File: config.mk
export PLATFORM = asap7
export DESIGN_NAME = popcnt_seq
export DESIGN_NICKNAME = d
export VERILOG_FILES = /design/src/rtl/popcnt_seq.sv
export SDC_FILE = /design/constraint.sdc
export NUM_CORES = 1
export LEC_CHECK = 0
export BUFFER_PORTS_ARGS = -buffer_cell BUFx3_ASAP7_75t_R
export CAP_MARGIN = 20
export CORE_MARGIN = 1.2
export CORE_UTILIZATION = 52
export CORNER = BC
export DETAILED_ROUTE_END_ITERATION = 10
export PLACE_DENSITY = 0.8
export SKIP_LAST_GASP = 1
export SLEW_MARGIN = 10
export SYNTH_ARGS = -nofsm -noshare
export SYNTH_HDL_FRONTEND = slang
export SYNTH_SLANG_ARGS = --single-unit
File: constraint.sdc
# times in ps, capacitances in fF
create_clock -name clk -period 370 [get_ports clk]
set_clock_uncertainty 5 [all_clocks]
set_input_delay 0 -clock clk [delete_from_list [all_inputs] [get_ports clk]]
set_output_delay 0 -clock clk [all_outputs]
set_load 10 [all_outputs]
File: src/rtl/popcnt_seq.sv
// popcnt_seq -- multi-cycle population counter for wide vectors.
//
// One W-bit vector is accepted on a valid/ready input.  A single CHUNK_W-bit
// popcount datapath is then reused over the vector, one chunk per clock, and
// the accumulated total is returned on a valid/ready output.  Counting stops
// early once no set bits remain above the chunk just processed.
//
// Ports:
//   clk      clock, all state updates on the rising edge
//   rst      asynchronous, active-high reset
//   in_vld   input vector valid
//   in_dat   input vector (W bits), sampled only on in_vld & in_rdy
//   in_rdy   block can accept a vector (IDLE and not in reset)
//   out_vld  result valid, held until out_rdy
//   out_cnt  population count of the accepted vector ($clog2(W)+1 bits)
//   out_rdy  consumer accepts the result
//   busy     high whenever the block is not IDLE
module popcnt_seq #(
  parameter int W       = 64,
  parameter int CHUNK_W = 8
) (
  input  logic                 clk,
  input  logic                 rst,
  input  logic                 in_vld,
  input  logic [W-1:0]         in_dat,
  output logic                 in_rdy,
  output logic                 out_vld,
  output logic [$clog2(W):0]   out_cnt,
  input  logic                 out_rdy,
  output logic                 busy
);

  localparam int N_CHUNKS = W / CHUNK_W;
  localparam int CW       = $clog2(W) + 1;
  localparam int PW       = $clog2(CHUNK_W) + 1;
  localparam int IW       = (N_CHUNKS > 1) ? $clog2(N_CHUNKS) : 1;
  localparam logic [IW-1:0] LAST_IDX = IW'(N_CHUNKS - 1);

  localparam logic [1:0] IDLE  = 2'd0;
  localparam logic [1:0] COUNT = 2'd1;
  localparam logic [1:0] DONE  = 2'd2;

  if (CHUNK_W < 1 || (W % CHUNK_W) != 0) begin : g_bad_params
    $error("popcnt_seq: W must be a positive multiple of CHUNK_W");
  end

  logic [1:0]    state;
  logic [W-1:0]  sh;
  logic [CW-1:0] acc;
  logic [IW-1:0] idx;

  logic [PW-1:0] pc;
  logic [W-1:0]  sh_next;
  logic          last;

  // Shared chunk datapath: popcount of the low chunk of the shift register.
  always_comb begin
    pc = '0;
    for (int i = 0; i < CHUNK_W; i++) begin
      pc = pc + PW'(sh[i]);
    end
  end

  // Early exit once nothing above the current chunk is set, or on the final
  // chunk. With N_CHUNKS==1 the shift empties the register so COUNT is one cycle.
  always_comb begin
    sh_next = sh >> CHUNK_W;
    last    = (sh_next == '0) || (idx == LAST_IDX);
  end

  always_ff @(posedge clk or posedge rst) begin
    if (rst) begin
      state <= IDLE;
      sh    <= '0;
      acc   <= '0;
      idx   <= '0;
    end else begin
      case (state)
        IDLE: begin
          if (in_vld && in_rdy) begin
            sh    <= in_dat;
            acc   <= '0;
            idx   <= '0;
            state <= COUNT;
          end
        end
        COUNT: begin
          acc <= acc + CW'(pc);
          sh  <= sh_next;
          idx <= idx + 1'b1;
          if (last) begin
            state <= DONE;
          end
        end
        DONE: begin
          if (out_rdy) begin
            state <= IDLE;
          end
        end
        default: state <= IDLE;
      endcase
    end
  end

  // in_rdy is gated by rst so nothing is accepted while reset is held.
  assign in_rdy  = (state == IDLE) && !rst;
  assign out_vld = (state == DONE);
  assign out_cnt = acc;
  assign busy    = (state != IDLE);

endmodule

==> results of run 1 <==
==> routing by layer <==
metal | up-vias | track usage [%] | routed length (um)
M1 | 2027 | - | -
M2 | 2939 | 21.16 | 469
M3 | 482 | 20.77 | 848
M4 | 65 | 2.541 | 166
M5 | 0 | 4.013 | 66
M6 | 0 | 0 | 0
M7 | - | 0 | 0
==> worst reg2reg max path, delay by kind of cell (launching register included) <==
family	cells	stage delay (ps)
buffers and inverters	4	56
AO/OA/AOI/OAI	4	70
flip-flops	1	52
adder cells (fa/ha/maj)	5	179
==> cell usage after synthesis <==
library cell and number:
BUFx6f_ASAP7_75t_R 6, NOR2x1_ASAP7_75t_R 1, NAND2x1_ASAP7_75t_R 62, AND4x1_ASAP7_75t_R 9, AOI211x1_ASAP7_75t_R 2, OR2x2_ASAP7_75t_R 5, AO31x2_ASAP7_75t_R 1, AND2x2_ASAP7_75t_R 3
TIEHIx1_ASAP7_75t_R 1, INVx2_ASAP7_75t_R 3, AND5x1_ASAP7_75t_R 7, OA211x2_ASAP7_75t_R 56, MAJx2_ASAP7_75t_R 2, AOI21x1_ASAP7_75t_R 58, INVx1_ASAP7_75t_R 27, AO32x1_ASAP7_75t_R 2
OA21x2_ASAP7_75t_R 4, OR3x1_ASAP7_75t_R 3, AO22x1_ASAP7_75t_R 9, AND2x4_ASAP7_75t_R 1, AO21x1_ASAP7_75t_R 8, DFFASRHQNx1_ASAP7_75t_R 76, OR4x1_ASAP7_75t_R 1, OAI22x1_ASAP7_75t_R 2
XNOR2x2_ASAP7_75t_R 3, FAx1_ASAP7_75t_R 5, AND3x2_ASAP7_75t_R 1, OR5x1_ASAP7_75t_R 2, AND3x1_ASAP7_75t_R 3, AO221x1_ASAP7_75t_R 1, XOR2x2_ASAP7_75t_R 1, BUFx2_ASAP7_75t_R 14
BUFx4f_ASAP7_75t_R 1, OAI21x1_ASAP7_75t_R 6, BUFx3_ASAP7_75t_R 7
==> final cells by class <==
cell class / instances / area (sq um)
timing repair buffer: 297 / 23.31
inverter: 30 / 1.356
tap: 78 / 2.274
fill: 478 / 23.94
clock buffer: 13 / 1.793
multi-input combinational: 258 / 28.75
sequential: 76 / 28.81
clock inverter: 2 / 0.1604
tie: 76 / 3.324
==> cells by family after synthesis <==
kind of cell               synth area share (%)
other                                   0.07129
DFF                                       46.96
xor gates and xnor gates                  1.046
adders and majority gates                 2.091
AOI/OAI and AO/OA                         28.59
buffers and inverters                     6.488
and+or+nand+nor                           14.76
==> path summary, 6_finish.rpt <==
check                      slack, ps      start  depth (start not counted)         end
setup / recovery                  -3      sh[0]                         13  out_cnt[4]
hold / removal                     2  in_dat[2]                          6       sh[2]
setup reg to reg                  -3      sh[0]                         13  out_cnt[4]
hold reg to reg                   35      sh[7]                          1       sh[7]
max in group asynchronous        297        rst                          7      sh[38]
min in group asynchronous          6        rst                          6    state[1]
==> what timing repair did <==
action | in CTS | in global routing
cloned | 0 | 0
setup buffers | 4 | 3
setup endpoints to repair | 6 | 5
pin swaps | 16 | 6
hold endpoints to repair | 83 | 54
gates resized for setup | 1 | 0
hold buffers | 127 | 76
==> power by group <==
part	switching [mW]	total [mW]	internal, mW
Combinational	0.684	1.32	0.638
Sequential	0.173	0.711	0.538
Clock	0.107	0.235	0.127
Total	0.964	2.27	1.30
==> through the flow <==
step,util [%],power [mW],cell area (sq um)
finish,78.95,2.267,89.78
global route,78.95,2.335,89.78
CTS,73.56,2.183,83.66
detailed placement,63.31,1.842,72.00
global placement,63.31,1.817,72.00
floorplan,-,1.724,64.65
==> state kept, by name (all words and copies together) (netlist names) <==
name and flops:
state 2, sh 64, idx 3, out_cnt 7
==> results by group, run 1 <==
Logic synthesis
  • Synthesized area: 61.35 sq um
  • Yosys top cell area share: 46.96%
  • Largest area contributor in the netlist: DFFASRHQNx1_ASAP7_75t_R
  • Number of warnings issued by yosys: 1
  • Portion of the post-synthesis area used by sequential elements: 46.96%
  • Post-synthesis cell count: 393
  • Number of flip-flops and latches in the synthesized netlist: 76
  • Post-Synthesis Mean Instance Area: 0.1561 sq um
  • Dominant cells by area after synthesis: DFFASRHQNx1_ASAP7_75t_R, AOI21x1_ASAP7_75t_R, OA211x2_ASAP7_75t_R
  • Library cells used by synthesis: 35

Finish
  • Syn-to-layout area delta: 46.34%
  • Most common cell after layout, fill and taps aside: BUFx2_ASAP7_75t_R
  • Count of nets after finishing: 821
  • Final Instance Count excl. Fillers: 830
  • Total inserted antenna cells: 0
  • Fraction of final layout cells with drive strength greater than 1: 52.53%
  • Most frequent cells in the layout: BUFx2_ASAP7_75t_R, BUFx3_ASAP7_75t_R, DFFASRHQNx1_ASAP7_75t_R, TIEHIx1_ASAP7_75t_R, NAND2x1_ASAP7_75t_R

Setup path
  • WP data arrival: 402 ps
  • Crit-path slowest cell: DFFASRHQNx1_ASAP7_75t_R
  • CP cell instances: FAx1 -> FAx1 -> INVx1 -> FAx1 -> INVx1 -> FAx1 -> INVx1 -> FAx1 -> AO21x1 -> AO21x1 -> BUFx3 -> OAI21x1 -> OA21x2
  • Worst Setup Path Type: flip-flop to flip-flop
  • Kind of start point of the critical path: flip-flop
  • Crit path max-delay family: adder cells
  • Crit-path max FO: 4
  • Data required time of the worst path: 399 ps
  • Capturing element type of the critical path: flip-flop
  • Most used cell along the critical path: FAx1_ASAP7_75t_R
  • Count of buffer and inverter cells on the critical path: 4
  • Highest cell delay on the worst timing path: 52 ps

Timing
  • PnR worst setup slack: -3.247 ps
  • Min Tclk post-route: 373.2 ps
  • Tcrit/Tclk final: 100.9%
  • Transition time at the pin with the least slew margin: 143.7 ps
  • Top achievable clock speed: 2679 MHz
  • Relative slew slack: 55.08%
  • Number of pins exceeding their max-slew limit in the final report: 0
  • Smallest hold slack: 1.651 ps
  • Final Hold Fails: 0
  • Setup repair after global routing missed its margin: true
  • Setup tns final: -4.651 ps
  • Number of setup violations in the final report: 3

Global routing
  • First-pass GRT wire length: 2.292 mm
  • Total routing usage reported by global routing: 9.916%
  • Overflow after GRT: 0
  • Maximum number of pins on one net before global-route repair: 82
  • Vias in the first global route: 4760

Placed design
  • Detailed-placement wirelength estimate: 901.2 um
  • Routability-driven placement congestion ratio: 0.5462
  • Worst setup slack after placement: -46.51 ps
  • Count of input and output buffers: 77
  • Inst Count DP: 604

Clocking
  • Later-pin clock latency in the skew report: 47 ps
  • CTS tree: done
  • Clock slew at the register clock pins of the worst setup and hold paths: 17 ps
  • H-tree depth: 3
  • Number of CTS-inserted buffers: 9
  • Clock Sink Count: 76
  • Library cell used as clock root buffer: BUFx4_ASAP7_75t_R
  • Maximum number of buffers from clock root to sink: 2

Route
  • Antenna-violating nets left: 0
  • Count of TritonRoute iterations in the first routing pass: 4
  • Wirelength per Cell: 1.869 um
  • Routed via count: 5513
  • Remaining design rule violation count: 0
  • Initial detailed-routing violation count: 164
  • DR vias/cell: 6.642
  • Wire length reported by the detailed router: 1.551 mm

Outcome
  • Violated checks: negative setup slack
  • Result of the run: finished with violations

Job
  • MaxCap Viol Count: 0

Floorplan
  • Core area: 113.7 sq um
  • Initial Utilization: 53.95%
  • Die span in y: 13.26 um
  • Total number of placement rows: 39
  • Horizontal die dimension: 13.26 um
  • Total Die Area: 175.9 sq um
  • Number of primary I/O pins: 78

Power and ir drop
  • Static Leak: 45.56 nW
  • Power density normalized to cell area: 25250 nW/um^2
  • Peak supply drop: 17450 uV

Worst hold path
  • Min-Delay Path Class: input port to flip-flop
Power figures use the tool's default switching activity.
==> inputs of run 2 (changes only) <==
--- a/config.mk
+++ b/config.mk
@@ -8,10 +8,11 @@
 export BUFFER_PORTS_ARGS = -buffer_cell BUFx3_ASAP7_75t_R
 export CAP_MARGIN = 20
 export CORE_MARGIN = 1.2
-export CORE_UTILIZATION = 52
+export CORE_UTILIZATION = 53
 export CORNER = BC
+export CTS_BUF_LIST = BUFx4_ASAP7_75t_R BUFx8_ASAP7_75t_R
 export DETAILED_ROUTE_END_ITERATION = 10
-export PLACE_DENSITY = 0.8
+export PLACE_DENSITY = 0.81
 export SKIP_LAST_GASP = 1
 export SLEW_MARGIN = 10
 export SYNTH_ARGS = -nofsm -noshare
==> run 2 against run 1 <==
The run now ends clean. Die area shrank 1.5%. Worst setup slack gained 6.9 ps. Core utilization grew 0.19 points. Global-route usage grew 0.075 points. Hold slack lost 0.97 ps. Via count shrank 0.62%. Sequential cell count is the same. Clock power shrank 12%. Clock-buffer cell count shrank 2. Power shrank 1.8%. Sequential power is essentially flat. Critical path type unchanged.
==> results by group, run 2 (same netlist as run 1, synthesis figures left out) <==
Route
  • Antenna-violating nets left: 0 (unchanged)
  • Initial detailed-routing violation count: 223 (was 164)
  • Remaining design rule violation count: 0 (unchanged)
  • Count of TritonRoute iterations in the first routing pass: 4 (unchanged)
  • Routed via count: 5479 (was 5513)
  • Wirelength per Cell: 1.882 um (was 1.869 um)
  • DR WL M4: 163 um (was 166 um)
  • M3 layer wire length in the routed design: 843 um (was 848 um)
  • Wire length reported by the detailed router: 1.553 mm (was 1.551 mm)
  • DR vias/cell: 6.641 (was 6.642)
  • Sum of routed wire segments on M2: 494 um (was 469 um)

Worst hold path
  • Critical hold path startpoint: in_dat[17] (was in_dat[2])
  • Hold Crit Endpoint: sh[17] (was sh[2])
  • Worst hold path stage count: 6 (unchanged)
  • Min-Delay Path Class: input port to flip-flop (unchanged)

Placed design
  • Post-place instance area: 71.88 sq um (was 72.00 sq um)
  • Detailed-placement wirelength estimate: 894.1 um (was 901.2 um)
  • Inst Count DP: 602 (was 604)
  • Count of input and output buffers: 77 (unchanged)
  • Routability-driven placement congestion ratio: 0.5282 (was 0.5462)

Clocking
  • Number of CTS-inserted buffers: 9 (unchanged)
  • Library cell used as clock root buffer: BUFx4_ASAP7_75t_R (unchanged)
  • H-tree depth: 3 (unchanged)
  • Maximum number of buffers from clock root to sink: 2 (unchanged)
  • CTS tree: done (unchanged)
  • Clock slew at the register clock pins of the worst setup and hold paths: 18 ps (was 17 ps)
  • Clock Sink Count: 76 (unchanged)
  • Later-pin clock latency in the skew report: 47 ps (about the same)

Setup path
  • Worst Setup Path Type: flip-flop to flip-flop (unchanged)
  • Crit path max-delay family: adder cells (unchanged)
  • Kind of start point of the critical path: flip-flop (unchanged)
  • Crit-path max FO: 3 (was 4)
  • Count of buffer and inverter cells on the critical path: 3 (was 4)
  • Capturing element type of the critical path: flip-flop (unchanged)
  • Most used cell along the critical path: FAx1_ASAP7_75t_R (unchanged)
  • Data required time of the worst path: 399 ps (about the same)
  • FF-to-FF path depth: 12 (was 13)
  • Worst flop-to-flop path endpoint: out_cnt[6] (was out_cnt[4])
  • Highest cell delay on the worst timing path: 54 ps (was 52 ps)
  • Setup slack of the most critical reg-to-reg path: 4 ps (was -3 ps)
  • WP data arrival: 396 ps (was 402 ps)
  • Worst R2R Start: sh[0] (unchanged)
  • Crit-path slowest cell: FAx1_ASAP7_75t_R (was DFFASRHQNx1_ASAP7_75t_R)
  • CP cell instances: FAx1 -> FAx1 -> INVx1 -> FAx1 -> INVx1 -> FAx1 -> INVx1 -> FAx1 -> OR2x2 -> AOI211x1 -> OAI21x1 -> OA21x2 (was FAx1 -> FAx1 -> INVx1 -> FAx1 -> INVx1 -> FAx1 -> INVx1 -> FAx1 -> AO21x1 -> AO21x1 -> BUFx3 -> OAI21x1 -> OA21x2)

Finish
  • Register bank with the most flops: sh (unchanged)
  • Most common cell after layout, fill and taps aside: BUFx2_ASAP7_75t_R (unchanged)
  • Filler cell count: 482 (was 478)
  • Fraction of final layout cells with drive strength greater than 1: 52.34% (was 52.53%)
  • Max reg flops: 64 (unchanged)
  • Total inserted antenna cells: 0 (unchanged)
  • Count of nets after finishing: 815 (was 821)
  • Final Instance Count excl. Fillers: 825 (was 830)
  • Most frequent cells in the layout: BUFx2_ASAP7_75t_R, BUFx3_ASAP7_75t_R, DFFASRHQNx1_ASAP7_75t_R, TIEHIx1_ASAP7_75t_R, NAND2x1_ASAP7_75t_R (unchanged)
  • Post-route standard cell area excluding fillers: 89.10 sq um (was 89.78 sq um)
  • Fin util: 79.14% (was 78.95%)
  • Syn-to-layout area delta: 45.22% (was 46.34%)

Global routing
  • First-pass GRT wire length: 2.336 mm (was 2.292 mm)
  • Total routing usage reported by global routing: 9.990% (was 9.916%)
  • Vias in the first global route: 4898 (was 4760)
  • Maximum number of pins on one net before global-route repair: 83 (was 82)
  • Overflow after GRT: 0 (unchanged)

Timing
  • Tcrit/Tclk final: 99.03% (was 100.9%)
  • Transition time at the pin with the least slew margin: 216.6 ps (was 143.7 ps)
  • Number of pins exceeding their max-slew limit in the final report: 0 (unchanged)
  • Min Tclk post-route: 366.4 ps (was 373.2 ps)
  • Top achievable clock speed: 2729 MHz (was 2679 MHz)
  • Final Hold Fails: 0 (unchanged)
  • Number of setup violations in the final report: 0 (was 3)
  • Setup repair after global routing missed its margin: true (unchanged)
  • Relative slew slack: 32.30% (was 55.08%)

Floorplan
  • Total number of placement rows: 39 (unchanged)
  • Die span in y: 13.16 um (was 13.26 um)
  • Total Die Area: 173.2 sq um (was 175.9 sq um)
  • Initial Utilization: 54.49% (was 53.95%)
  • Core area: 112.6 sq um (was 113.7 sq um)
  • Number of primary I/O pins: 78 (unchanged)
  • Horizontal die dimension: 13.16 um (was 13.26 um)

Job
  • MaxCap Viol Count: 0 (unchanged)

Power and ir drop
  • Static Leak: 44.87 nW (was 45.56 nW)
  • Peak supply drop: 16850 uV (was 17450 uV)
  • Power density normalized to cell area: 24990 nW/um^2 (was 25250 nW/um^2)

Outcome
  • Result of the run: finished clean (was finished with violations)
run 2: tightest hold or removal path, stage by stage:
cell and delay, ps:
BUFx2_ASAP7_75t_R 11, BUFx3_ASAP7_75t_R 11, BUFx2_ASAP7_75t_R 12, NAND2x1_ASAP7_75t_R 8
OA211x2_ASAP7_75t_R 17, AOI21x1_ASAP7_75t_R 6
run 2: power breakdown:
part	switching, mW	internal [mW]
Sequential	0.173	0.538
Combinational	0.675	0.636
Clock	0.115	0.0906
run 2: metal layers:
layer / GRT usage [%] / share of wire (%)
M7: 0 / 0
M6: 0 / 0
M5: 2.942 / 3.3
M4: 2.589 / 10
M3: 21.11 / 54
M2: 21.96 / 32
run 2: layout make-up:
class | count | area, sq um | area share, %
multi-input combinational | 258 | 28.77 | 32.29
sequential | 76 | 28.81 | 32.34
tie | 76 | 3.324 | 3.731
clock buffer | 11 | 1.268 | 1.424
clock inverter | 5 | 0.4228 | 0.4746
timing repair buffer | 291 | 22.88 | 25.67
tap | 78 | 2.274 | 2.553
inverter | 30 | 1.356 | 1.522
run 2: timing repair:
action	CTS	global route
endpoints found under the hold margin	67	55
setup buffers	3	2
hold buffers	127	74
pin swaps	5	18
resized for setup	0	2
setup endpoints to repair	6	5
run 2: worst max path at each step:
stage	start	end	slack (ps)	cells after the start
6_report	sh[0]	out_cnt[6]	4	12
3_5_place_dp	sh[0]	out_cnt[6]	-46	12
2_1_floorplan	sh[0]	out_cnt[2]	-18	11
5_1_grt	sh[0]	out_cnt[6]	-10	12
3_3_place_gp	sh[0]	out_cnt[6]	-27	12
4_1_cts	out_cnt[0]	out_cnt[6]	1	12
run 2: per-stage QoR:
stage	setup TNS, ps	total power, mW	setup slack (ps)	hold WS [ps]
final	0	2.227	3.603	0.6793
after global routing	-38.45	2.289	-9.952	0.4217
after CTS	0	2.146	1.090	-25.32
after detailed placement	-192.3	1.840	-46.04	7.967
after global placement	-93.95	1.817	-27.46	7.716
after floorplan	-52.51	1.724	-18.50	-3.052
